[config.mk]
export PLATFORM = asap7
export DESIGN_NAME = model_config_mem_flat
export DESIGN_NICKNAME = d
export VERILOG_FILES = /design/src/rtl/model_config_mem_pkg.sv /design/src/rtl/model_config_mem_if.sv /design/src/rtl/config_word_ram.sv /design/src/rtl/model_config_mem.sv /design/src/flat_wrapper.sv
export SDC_FILE = /design/constraint.sdc
export NUM_CORES = 2
export LEC_CHECK = 0
export ABC_AREA = 1
export BUFFER_PORTS_ARGS = -buffer_cell BUFx2_ASAP7_75t_R
export CORE_ASPECT_RATIO = 0.6
export CORE_MARGIN = 1
export CORE_UTILIZATION = 35
export CORNER = TC
export DETAILED_ROUTE_END_ITERATION = 7
export HOLD_SLACK_MARGIN = 12.0
export PLACE_DENSITY = 0.6
export SYNTH_ARGS = -nofsm -noshare
export SYNTH_HDL_FRONTEND = slang
export SYNTH_SLANG_ARGS = --single-unit
[constraint.sdc]
# times in ps, capacitances in fF
create_clock -name clk_i -period 500 [get_ports clk_i]
set_input_delay 0 -clock clk_i [delete_from_list [all_inputs] [get_ports clk_i]]
set_output_delay 0 -clock clk_i [all_outputs]
set_load 3 [all_outputs]
[src/rtl/model_config_mem_pkg.sv]
// Shared constants for the model configuration memory.
//   - FSM state codes (also decoded by the scheduler side)
//   - indices of the capability words inside the config array
//   - decode_state(): maps the unused state code onto EMPTY
package model_config_mem_pkg;

  localparam logic [1:0] ST_EMPTY   = 2'd0;
  localparam logic [1:0] ST_LOADING = 2'd1;
  localparam logic [1:0] ST_READY   = 2'd2;

  localparam int unsigned CAP_NPU_IDX = 0;  // word holding npu_capability
  localparam int unsigned CAP_CIM_IDX = 1;  // word holding in_pipeline_cim_capability
  localparam int unsigned NUM_CAPS    = 2;

  // Code 3 is never produced, but anything that reads the state register
  // treats it as EMPTY so a corrupted register falls back to a safe state.
  function automatic logic [1:0] decode_state(input logic [1:0] s);
    return (s == 2'd3) ? ST_EMPTY : s;
  endfunction

endpackage

[src/rtl/model_config_mem_if.sv]
// Bus bundle between the host / scheduler side and model_config_mem.
//   host write channel : host_wr_valid_i/ready_o/addr_i/data_i/err_o
//   control pulses     : host_commit_i, host_unlock_i
//   scheduler read     : config_mem_addr_i, config_mem_read_valid_i,
//                        config_mem_read_data_o/ack_o/err_o
//   status             : npu_capability_o, in_pipeline_cim_capability_o,
//                        valid_words_o (AW+1 bits), state_o
// slave = memory side, master = host/scheduler side.
interface model_config_mem_if #(
  parameter int AW = 6
);
  logic          host_wr_valid_i;
  logic          host_wr_ready_o;
  logic [31:0]   host_wr_addr_i;
  logic [31:0]   host_wr_data_i;
  logic          host_wr_err_o;
  logic          host_commit_i;
  logic          host_unlock_i;
  logic [31:0]   config_mem_addr_i;
  logic          config_mem_read_valid_i;
  logic [31:0]   config_mem_read_data_o;
  logic          config_mem_read_ack_o;
  logic          config_mem_read_err_o;
  logic [31:0]   npu_capability_o;
  logic [31:0]   in_pipeline_cim_capability_o;
  logic [AW:0]   valid_words_o;
  logic [1:0]    state_o;

  modport slave (
    input  host_wr_valid_i, host_wr_addr_i, host_wr_data_i,
    input  host_commit_i, host_unlock_i,
    input  config_mem_addr_i, config_mem_read_valid_i,
    output host_wr_ready_o, host_wr_err_o,
    output config_mem_read_data_o, config_mem_read_ack_o, config_mem_read_err_o,
    output npu_capability_o, in_pipeline_cim_capability_o,
    output valid_words_o, state_o
  );

  modport master (
    output host_wr_valid_i, host_wr_addr_i, host_wr_data_i,
    output host_commit_i, host_unlock_i,
    output config_mem_addr_i, config_mem_read_valid_i,
    input  host_wr_ready_o, host_wr_err_o,
    input  config_mem_read_data_o, config_mem_read_ack_o, config_mem_read_err_o,
    input  npu_capability_o, in_pipeline_cim_capability_o,
    input  valid_words_o, state_o
  );
endinterface

[src/rtl/config_word_ram.sv]
// Config word storage: DEPTH x 32, one write port, one read port,
// synchronous (registered) read, no reset on contents or read data.
//   clk_i      clock
//   wr_en_i    write strobe, wr_addr_i / wr_data_i
//   rd_en_i    read strobe, rd_addr_i; rd_data_o valid the next cycle
module config_word_ram #(
  parameter int DEPTH = 64,
  parameter int AW    = 6
) (
  input  logic          clk_i,
  input  logic          wr_en_i,
  input  logic [AW-1:0] wr_addr_i,
  input  logic [31:0]   wr_data_i,
  input  logic          rd_en_i,
  input  logic [AW-1:0] rd_addr_i,
  output logic [31:0]   rd_data_o
);

  logic [31:0] mem_reg [DEPTH];
  logic [31:0] rd_data_reg;

  always_ff @(posedge clk_i) begin
    if (wr_en_i) begin
      mem_reg[wr_addr_i] <= wr_data_i;
    end
    if (rd_en_i) begin
      rd_data_reg <= mem_reg[rd_addr_i];
    end
  end

  assign rd_data_o = rd_data_reg;

endmodule

[src/rtl/model_config_mem.sv]
// Model configuration memory.
// The host fills a word array (EMPTY -> LOADING), commits it (LOADING ->
// READY, capability words latched) and later unlocks it (READY -> EMPTY).
// The scheduler reads words with a fixed one-cycle latency; reads are only
// successful in READY and below the highest written index plus one.
//   clk_i  clock, rising edge
//   rst_i  synchronous active-high reset
//   bus    model_config_mem_if.slave (host write, control, scheduler read,
//          status outputs)
module model_config_mem
  import model_config_mem_pkg::*;
#(
  parameter int DEPTH = 64,
  parameter int AW    = 6
) (
  input  logic               clk_i,
  input  logic               rst_i,
  model_config_mem_if.slave  bus
);

  logic [1:0]    state_reg, state_next, state_cur;
  logic [AW:0]   valid_words_reg;
  logic          wr_err_reg;
  logic          rd_ack_reg;
  logic          rd_err_reg;
  logic [31:0]   cap_reg  [NUM_CAPS];
  logic [31:0]   cap_word [NUM_CAPS];

  logic          wr_accept, wr_in_range, wr_store;
  logic [AW-1:0] wr_idx;
  logic [AW:0]   wr_extent;
  logic          commit_fire, unlock_fire;
  logic          rd_ok;
  logic [31:0]   ram_rd_data;

  assign state_cur = decode_state(state_reg);

  // Writes stall (not drop) while READY; nothing is taken during reset.
  assign wr_accept   = bus.host_wr_valid_i && (state_cur != ST_READY) && !rst_i;
  assign wr_in_range = (bus.host_wr_addr_i[31:AW] == '0);
  assign wr_store    = wr_accept && wr_in_range;
  assign wr_idx      = bus.host_wr_addr_i[AW-1:0];
  assign wr_extent   = {1'b0, wr_idx} + (AW+1)'(1);

  assign commit_fire = bus.host_commit_i && (state_cur == ST_LOADING);
  assign unlock_fire = bus.host_unlock_i && (state_cur == ST_READY);

  // Read outcome is decided from the state at request time, so a read in
  // the unlock cycle still sees READY and a read in the commit cycle does not.
  assign rd_ok = (state_cur == ST_READY) &&
                 (bus.config_mem_addr_i < 32'(valid_words_reg));

  config_word_ram #(
    .DEPTH (DEPTH),
    .AW    (AW)
  ) u_ram (
    .clk_i     (clk_i),
    .wr_en_i   (wr_store),
    .wr_addr_i (wr_idx),
    .wr_data_i (bus.host_wr_data_i),
    .rd_en_i   (bus.config_mem_read_valid_i && rd_ok && !rst_i),
    .rd_addr_i (bus.config_mem_addr_i[AW-1:0]),
    .rd_data_o (ram_rd_data)
  );

  // Capability words are mirrored in registers as they are written so the
  // commit can latch them without a second RAM read port. A write to the
  // same word in the commit cycle is forwarded. The mirrors follow the array
  // exactly: neither is cleared by reset or unlock.
  for (genvar gi = 0; gi < NUM_CAPS; gi++) begin : g_cap
    localparam int unsigned WORD_IDX = (gi == 0) ? CAP_NPU_IDX : CAP_CIM_IDX;
    logic [31:0] shadow_reg;
    logic        hit;

    assign hit = wr_store && (wr_idx == AW'(WORD_IDX));

    always_ff @(posedge clk_i) begin
      if (hit) begin
        shadow_reg <= bus.host_wr_data_i;
      end
    end

    assign cap_word[gi] = hit ? bus.host_wr_data_i : shadow_reg;
  end

  always_comb begin
    state_next = state_cur;
    case (state_cur)
      ST_EMPTY:   if (wr_accept)   state_next = ST_LOADING;
      ST_LOADING: if (commit_fire) state_next = ST_READY;
      ST_READY:   if (unlock_fire) state_next = ST_EMPTY;
      default:                     state_next = ST_EMPTY;
    endcase
  end

  always_ff @(posedge clk_i) begin
    if (rst_i) begin
      state_reg       <= ST_EMPTY;
      valid_words_reg <= '0;
      wr_err_reg      <= 1'b0;
      rd_ack_reg      <= 1'b0;
      rd_err_reg      <= 1'b0;
      for (int i = 0; i < NUM_CAPS; i++) begin
        cap_reg[i] <= '0;
      end
    end else begin
      state_reg  <= state_next;
      wr_err_reg <= wr_accept && !wr_in_range;
      rd_ack_reg <= bus.config_mem_read_valid_i;
      rd_err_reg <= bus.config_mem_read_valid_i && !rd_ok;

      if (unlock_fire) begin
        valid_words_reg <= '0;
      end else if (wr_store && (wr_extent > valid_words_reg)) begin
        valid_words_reg <= wr_extent;
      end

      for (int i = 0; i < NUM_CAPS; i++) begin
        if (commit_fire) begin
          cap_reg[i] <= cap_word[i];
        end else if (unlock_fire) begin
          cap_reg[i] <= '0;
        end
      end
    end
  end

  // While rst_i is high every output already shows its reset value, so a
  // read response that was in flight when reset arrived never appears.
  assign bus.host_wr_ready_o              = wr_accept;
  assign bus.host_wr_err_o                = wr_err_reg && !rst_i;
  assign bus.config_mem_read_ack_o        = rd_ack_reg && !rst_i;
  assign bus.config_mem_read_err_o        = rd_err_reg && !rst_i;
  assign bus.config_mem_read_data_o       = (rd_ack_reg && !rd_err_reg && !rst_i) ?
                                            ram_rd_data : 32'd0;
  assign bus.npu_capability_o             = rst_i ? 32'd0 : cap_reg[CAP_NPU_IDX];
  assign bus.in_pipeline_cim_capability_o = rst_i ? 32'd0 : cap_reg[CAP_CIM_IDX];
  assign bus.valid_words_o                = rst_i ? '0 : valid_words_reg;
  assign bus.state_o                      = rst_i ? ST_EMPTY : state_cur;

endmodule
[src/flat_wrapper.sv]
// flat-port wrapper written by rule: the top's interface ports become plain ports
module model_config_mem_flat import model_config_mem_pkg::*;
#(
  parameter int DEPTH = 64,
  parameter int AW    = 6
)
  (clk_i, rst_i, bus_host_wr_valid_i, bus_host_wr_addr_i, bus_host_wr_data_i, bus_host_commit_i, bus_host_unlock_i, bus_config_mem_addr_i, bus_config_mem_read_valid_i, bus_host_wr_ready_o, bus_host_wr_err_o, bus_config_mem_read_data_o, bus_config_mem_read_ack_o, bus_config_mem_read_err_o, bus_npu_capability_o, bus_in_pipeline_cim_capability_o, bus_valid_words_o, bus_state_o);
  model_config_mem_if #(.AW(AW)) bus_i ();
  input  logic clk_i;
  input  logic rst_i;
  input wire logic [$bits(bus_i.host_wr_valid_i)-1:0] bus_host_wr_valid_i;
  input wire logic [$bits(bus_i.host_wr_addr_i)-1:0] bus_host_wr_addr_i;
  input wire logic [$bits(bus_i.host_wr_data_i)-1:0] bus_host_wr_data_i;
  input wire logic [$bits(bus_i.host_commit_i)-1:0] bus_host_commit_i;
  input wire logic [$bits(bus_i.host_unlock_i)-1:0] bus_host_unlock_i;
  input wire logic [$bits(bus_i.config_mem_addr_i)-1:0] bus_config_mem_addr_i;
  input wire logic [$bits(bus_i.config_mem_read_valid_i)-1:0] bus_config_mem_read_valid_i;
  output wire logic [$bits(bus_i.host_wr_ready_o)-1:0] bus_host_wr_ready_o;
  output wire logic [$bits(bus_i.host_wr_err_o)-1:0] bus_host_wr_err_o;
  output wire logic [$bits(bus_i.config_mem_read_data_o)-1:0] bus_config_mem_read_data_o;
  output wire logic [$bits(bus_i.config_mem_read_ack_o)-1:0] bus_config_mem_read_ack_o;
  output wire logic [$bits(bus_i.config_mem_read_err_o)-1:0] bus_config_mem_read_err_o;
  output wire logic [$bits(bus_i.npu_capability_o)-1:0] bus_npu_capability_o;
  output wire logic [$bits(bus_i.in_pipeline_cim_capability_o)-1:0] bus_in_pipeline_cim_capability_o;
  output wire logic [$bits(bus_i.valid_words_o)-1:0] bus_valid_words_o;
  output wire logic [$bits(bus_i.state_o)-1:0] bus_state_o;
  assign bus_i.host_wr_valid_i = bus_host_wr_valid_i;
  assign bus_i.host_wr_addr_i = bus_host_wr_addr_i;
  assign bus_i.host_wr_data_i = bus_host_wr_data_i;
  assign bus_i.host_commit_i = bus_host_commit_i;
  assign bus_i.host_unlock_i = bus_host_unlock_i;
  assign bus_i.config_mem_addr_i = bus_config_mem_addr_i;
  assign bus_i.config_mem_read_valid_i = bus_config_mem_read_valid_i;
  assign bus_host_wr_ready_o = bus_i.host_wr_ready_o;
  assign bus_host_wr_err_o = bus_i.host_wr_err_o;
  assign bus_config_mem_read_data_o = bus_i.config_mem_read_data_o;
  assign bus_config_mem_read_ack_o = bus_i.config_mem_read_ack_o;
  assign bus_config_mem_read_err_o = bus_i.config_mem_read_err_o;
  assign bus_npu_capability_o = bus_i.npu_capability_o;
  assign bus_in_pipeline_cim_capability_o = bus_i.in_pipeline_cim_capability_o;
  assign bus_valid_words_o = bus_i.valid_words_o;
  assign bus_state_o = bus_i.state_o;
  model_config_mem #(.DEPTH(DEPTH), .AW(AW)) u_core (.clk_i(clk_i), .rst_i(rst_i), .bus(bus_i));
endmodule
==> run summary <==
Power Density: 6360 mW/mm²
Skew-Pair Late Insertion Delay: 128 ps
Buf/Inv on CP: 4
DRT antenna net count: 0
Initial Util: 35.1%
Design Power: 11.0 mW
Worst slew margin: 8.20%
Simple-gate share of the synthesized area: 20.3%
Vias in the first global route: 94,900
Crit path DAT: 588 ps
Die area: 0.00492 mm²
Syn avg cell area: 0.127 µm²
HPWL after DPL: 32.1 mm
# Post-CTS Setup Buffers: 0
Final GP Congestion: 0.591
Grt ovf: 0
Top FF cell, synth: DFFHQNx1
Critical Path RT: 605 ps
Xor-xnor portion of the synthesized cell area: 0.0494%
Clk slew on worst S/H paths: 21 ps
Delay-heaviest family, CP: simple AND/OR/NAND/NOR gates
CP max stage cell: NAND2x2
Fin crit share: 96.6%
Min Hold Slack: 23.1 ps
Fin nets: 13,000
Ys async rst share: 0%
Wire length on M2: 21.1 mm
Rows: 195
Post-Place Cells: 13,100
H-tree Lvls: 3
Combinational Power Share: 9.7%
Startpoint types: register
Seq/Total Area, Yosys: 39.9%
# DRC: 0
Die extent in y: 54.8 µm
Post-Syn Area: 0.00162 mm²
Crit end category: register
Routed wl M4: 6.72 mm
Max reg flops: 2,048
Post-synthesis compound-gate area fraction: 31.1%
Fmax: 2070 MHz
Final TNS setup: 0 ps
Net Sw Power: 2.64 mW
Fin. Hold Viols: 0
Fin crit period: 483 ps
Routed vias/inst: 8.44
WS Path Type: reg2reg
Synthesis Warnings: 1
First-pass GRT wire length: 66.1 mm
TritonRoute pass-1 iters: 5
M3 Wirelength: 19.2 mm
Pleak: 1690 nW
Largest net degree at the start of global routing: 83
CP Cell Sequence: INVx2, NOR2x2, INVx2, AND3x1, AND2x4, NAND2x1, NOR2x2, NAND2x2, BUFx6f, NAND2x1, OAI21x1, BUFx2
CTS tree: done
Pins Over Slew Limit: 0
Top fanout value on the critical path: 16
CTS Sinks: 2,220
Iteration-0 DRC Markers: 2,323
Cell Int Power: 8.32 mW
Final setup viols: 0
Core footprint: 0.00463 mm²
DRT Wirelength: 47.7 mm
WL/cell: 3.49 µm
Worst Skew: 19.5 ps
Total GRT Usage: 11.2%
VDD IR-drop max: 4.52 mV
TritonCTS buffer count: 105
Crit-path max cell delay: 71 ps
Post-route insts no fill: 13,700
PortBufs: 210
Area Overhead vs Synth: 6.10%
Distinct cells, synth: 37
Die width: 89.9 µm
Mapped Cells: 12,800
Adder-cell area share of the yosys netlist: 0.00808%
Seq pwr share: 48.1%
Largest family of logic cells by synthesized area: compound AO/OA/AOI/OAI gates
Fraction of layout cells with a size suffix above 1: 18.3%
Clk pwr share: 42.2%
Outcome: complete, no violations
Synthesis-stage register bit count: 2,220
Syn Nets: 12,900
Worst Hold Class: in2reg
Clk buf depth: 3
Max cap viols: 0
Vias: 115,000
Sw frac: 24.1%
Cell area after placement: 0.00163 mm²
Root Driver: BUFx24
Final Cell Area: 0.00172 mm²
Worst slew pin tran: 294 ps
I/O pin count: 211
N_diodes: 0
RSZ-0062 raised after global routing: false
-- synthesized netlist by cell type, drive strengths merged, types with 3 or more instances --
| library cell | count | area, µm² |
|---|---|---|
| AOI221 | 3 | 0.612 |
| AOI211 | 126 | 22.0 |
| INV | 1048 | 45.9 |
| AOI21 | 196 | 22.9 |
| OR3 | 158 | 13.8 |
| NAND3 | 19 | 3.31 |
| OR2 | 55 | 4.81 |
| OAI21 | 1871 | 218 |
| OAI22 | 31 | 4.52 |
| AND3 | 68 | 5.95 |
| OA21 | 404 | 41.2 |
| OR4 | 7 | 0.714 |
| AO21 | 2237 | 196 |
| NOR2 | 995 | 88.7 |
| AND2 | 113 | 9.94 |
| XOR2 | 4 | 0.642 |
| BUF | 1171 | 94.3 |
| NOR3 | 35 | 5.61 |
| NAND2 | 2016 | 197 |
| DFFHQN | 2220 | 647 |
-- logic make-up (layout without fill, tap and decap cells) --
| group | count (synthesis) | in the layout |
|---|---|---|
| flops | 2220 | 2220 |
| xor+xnor | 5 | 5 |
| fa+ha+maj | 1 | 1 |
| compound gates | 4871 | 4871 |
| simple gates | 3468 | 3468 |
| buf+inv | 2219 | 2421 |
-- worst reg2reg max path: cells and delay by family (launching register included) --
| kind | cells | stage delay [ps] |
|---|---|---|
| AOI/OAI and AO/OA | 1 | 10 |
| buffers and inverters | 4 | 100 |
| DFF | 1 | 63 |
| and+or+nand+nor | 7 | 295 |
-- cell usage in the layout (no fill, tap or decap), types with 15 or more instances in the layout --
master / count
AO21x1: 2237
DFFHQNx1: 2220
OAI21x1: 1871
NAND2x1: 1669
INVx1: 1004
NOR2x1: 967
BUFx2: 591
OA21x2: 404
BUFx3: 393
NAND2x2: 347
AOI21x1: 196
BUFx6f: 173
OR3x1: 158
AOI211x1: 126
BUFx24: 122
AND2x2: 112
AND3x1: 68
OR2x2: 55
BUFx10: 51
INVx2: 37
NOR3x1: 35
OAI22x1: 31
NOR2x2: 28
NAND3x1: 17
INVx3: 15
-- final timing paths --
path | from | endpoint | slack, ps | depth (start not counted)
worst max-delay path | u_core.state_reg[0]$_SDFF_PP0_ | u_core.u_ram.mem_reg[35][3]$_DFFE_PP_ | 17 | 12
worst min register to register | u_core.u_ram.mem_reg[48][14]$_DFFE_PP_ | u_core.u_ram.mem_reg[48][14]$_DFFE_PP_ | 50 | 1
worst max register to register | u_core.state_reg[0]$_SDFF_PP0_ | u_core.u_ram.mem_reg[35][3]$_DFFE_PP_ | 17 | 12
worst min-delay path | bus_host_wr_data_i[0] | u_core.u_ram.mem_reg[15][0]$_DFFE_PP_ | 23 | 5
-- metal layers --
metal  vias to the layer above  global-route usage, %  share of wire [%]
M1                       41800                      -                  -
M2                       65400                   31.3                 44
M3                        7654                   18.7                 40
M4                         556                   4.40                 14
M5                           8                   1.03                1.4
M6                           0                      0              0.010
M7                           -                      0                  0
-- layout make-up --
cell class	instances	area, µm²
clock inverter	26	3.99
clock buffer	167	59.4
timing repair buffer	1180	109
tap	685	20.0
fill	21500	2900
sequential	2220	647
inverter	1048	46.7
multi-input combinational	8345	836
-- stage by stage --
stage               setup slack (ps)  utilization (%)
finish                          17.2             37.2
floorplan                        126                -
global placement                64.5             35.3
detailed placement              59.1             35.3
CTS                             42.8             37.2
global route                    10.3             37.2
-- what timing repair did --
item,in CTS,in global routing
endpoints found under the hold margin,1834,0
hold buffers,375,0
gates resized for setup,0,0
-- power by group through the flow --
stage | Sequential (mW) | Combinational [mW] | Clock (mW)
finish | 5.27 | 1.06 | 4.63
detailed placement | 5.47 | 1.00 | 0
global placement | 5.47 | 1.00 | 0
global route | 5.26 | 1.10 | 4.77
CTS | 5.28 | 1.06 | 4.63
floorplan | 5.46 | 0.796 | 0
No activity file was read; power rests on OpenSTA's default activity.
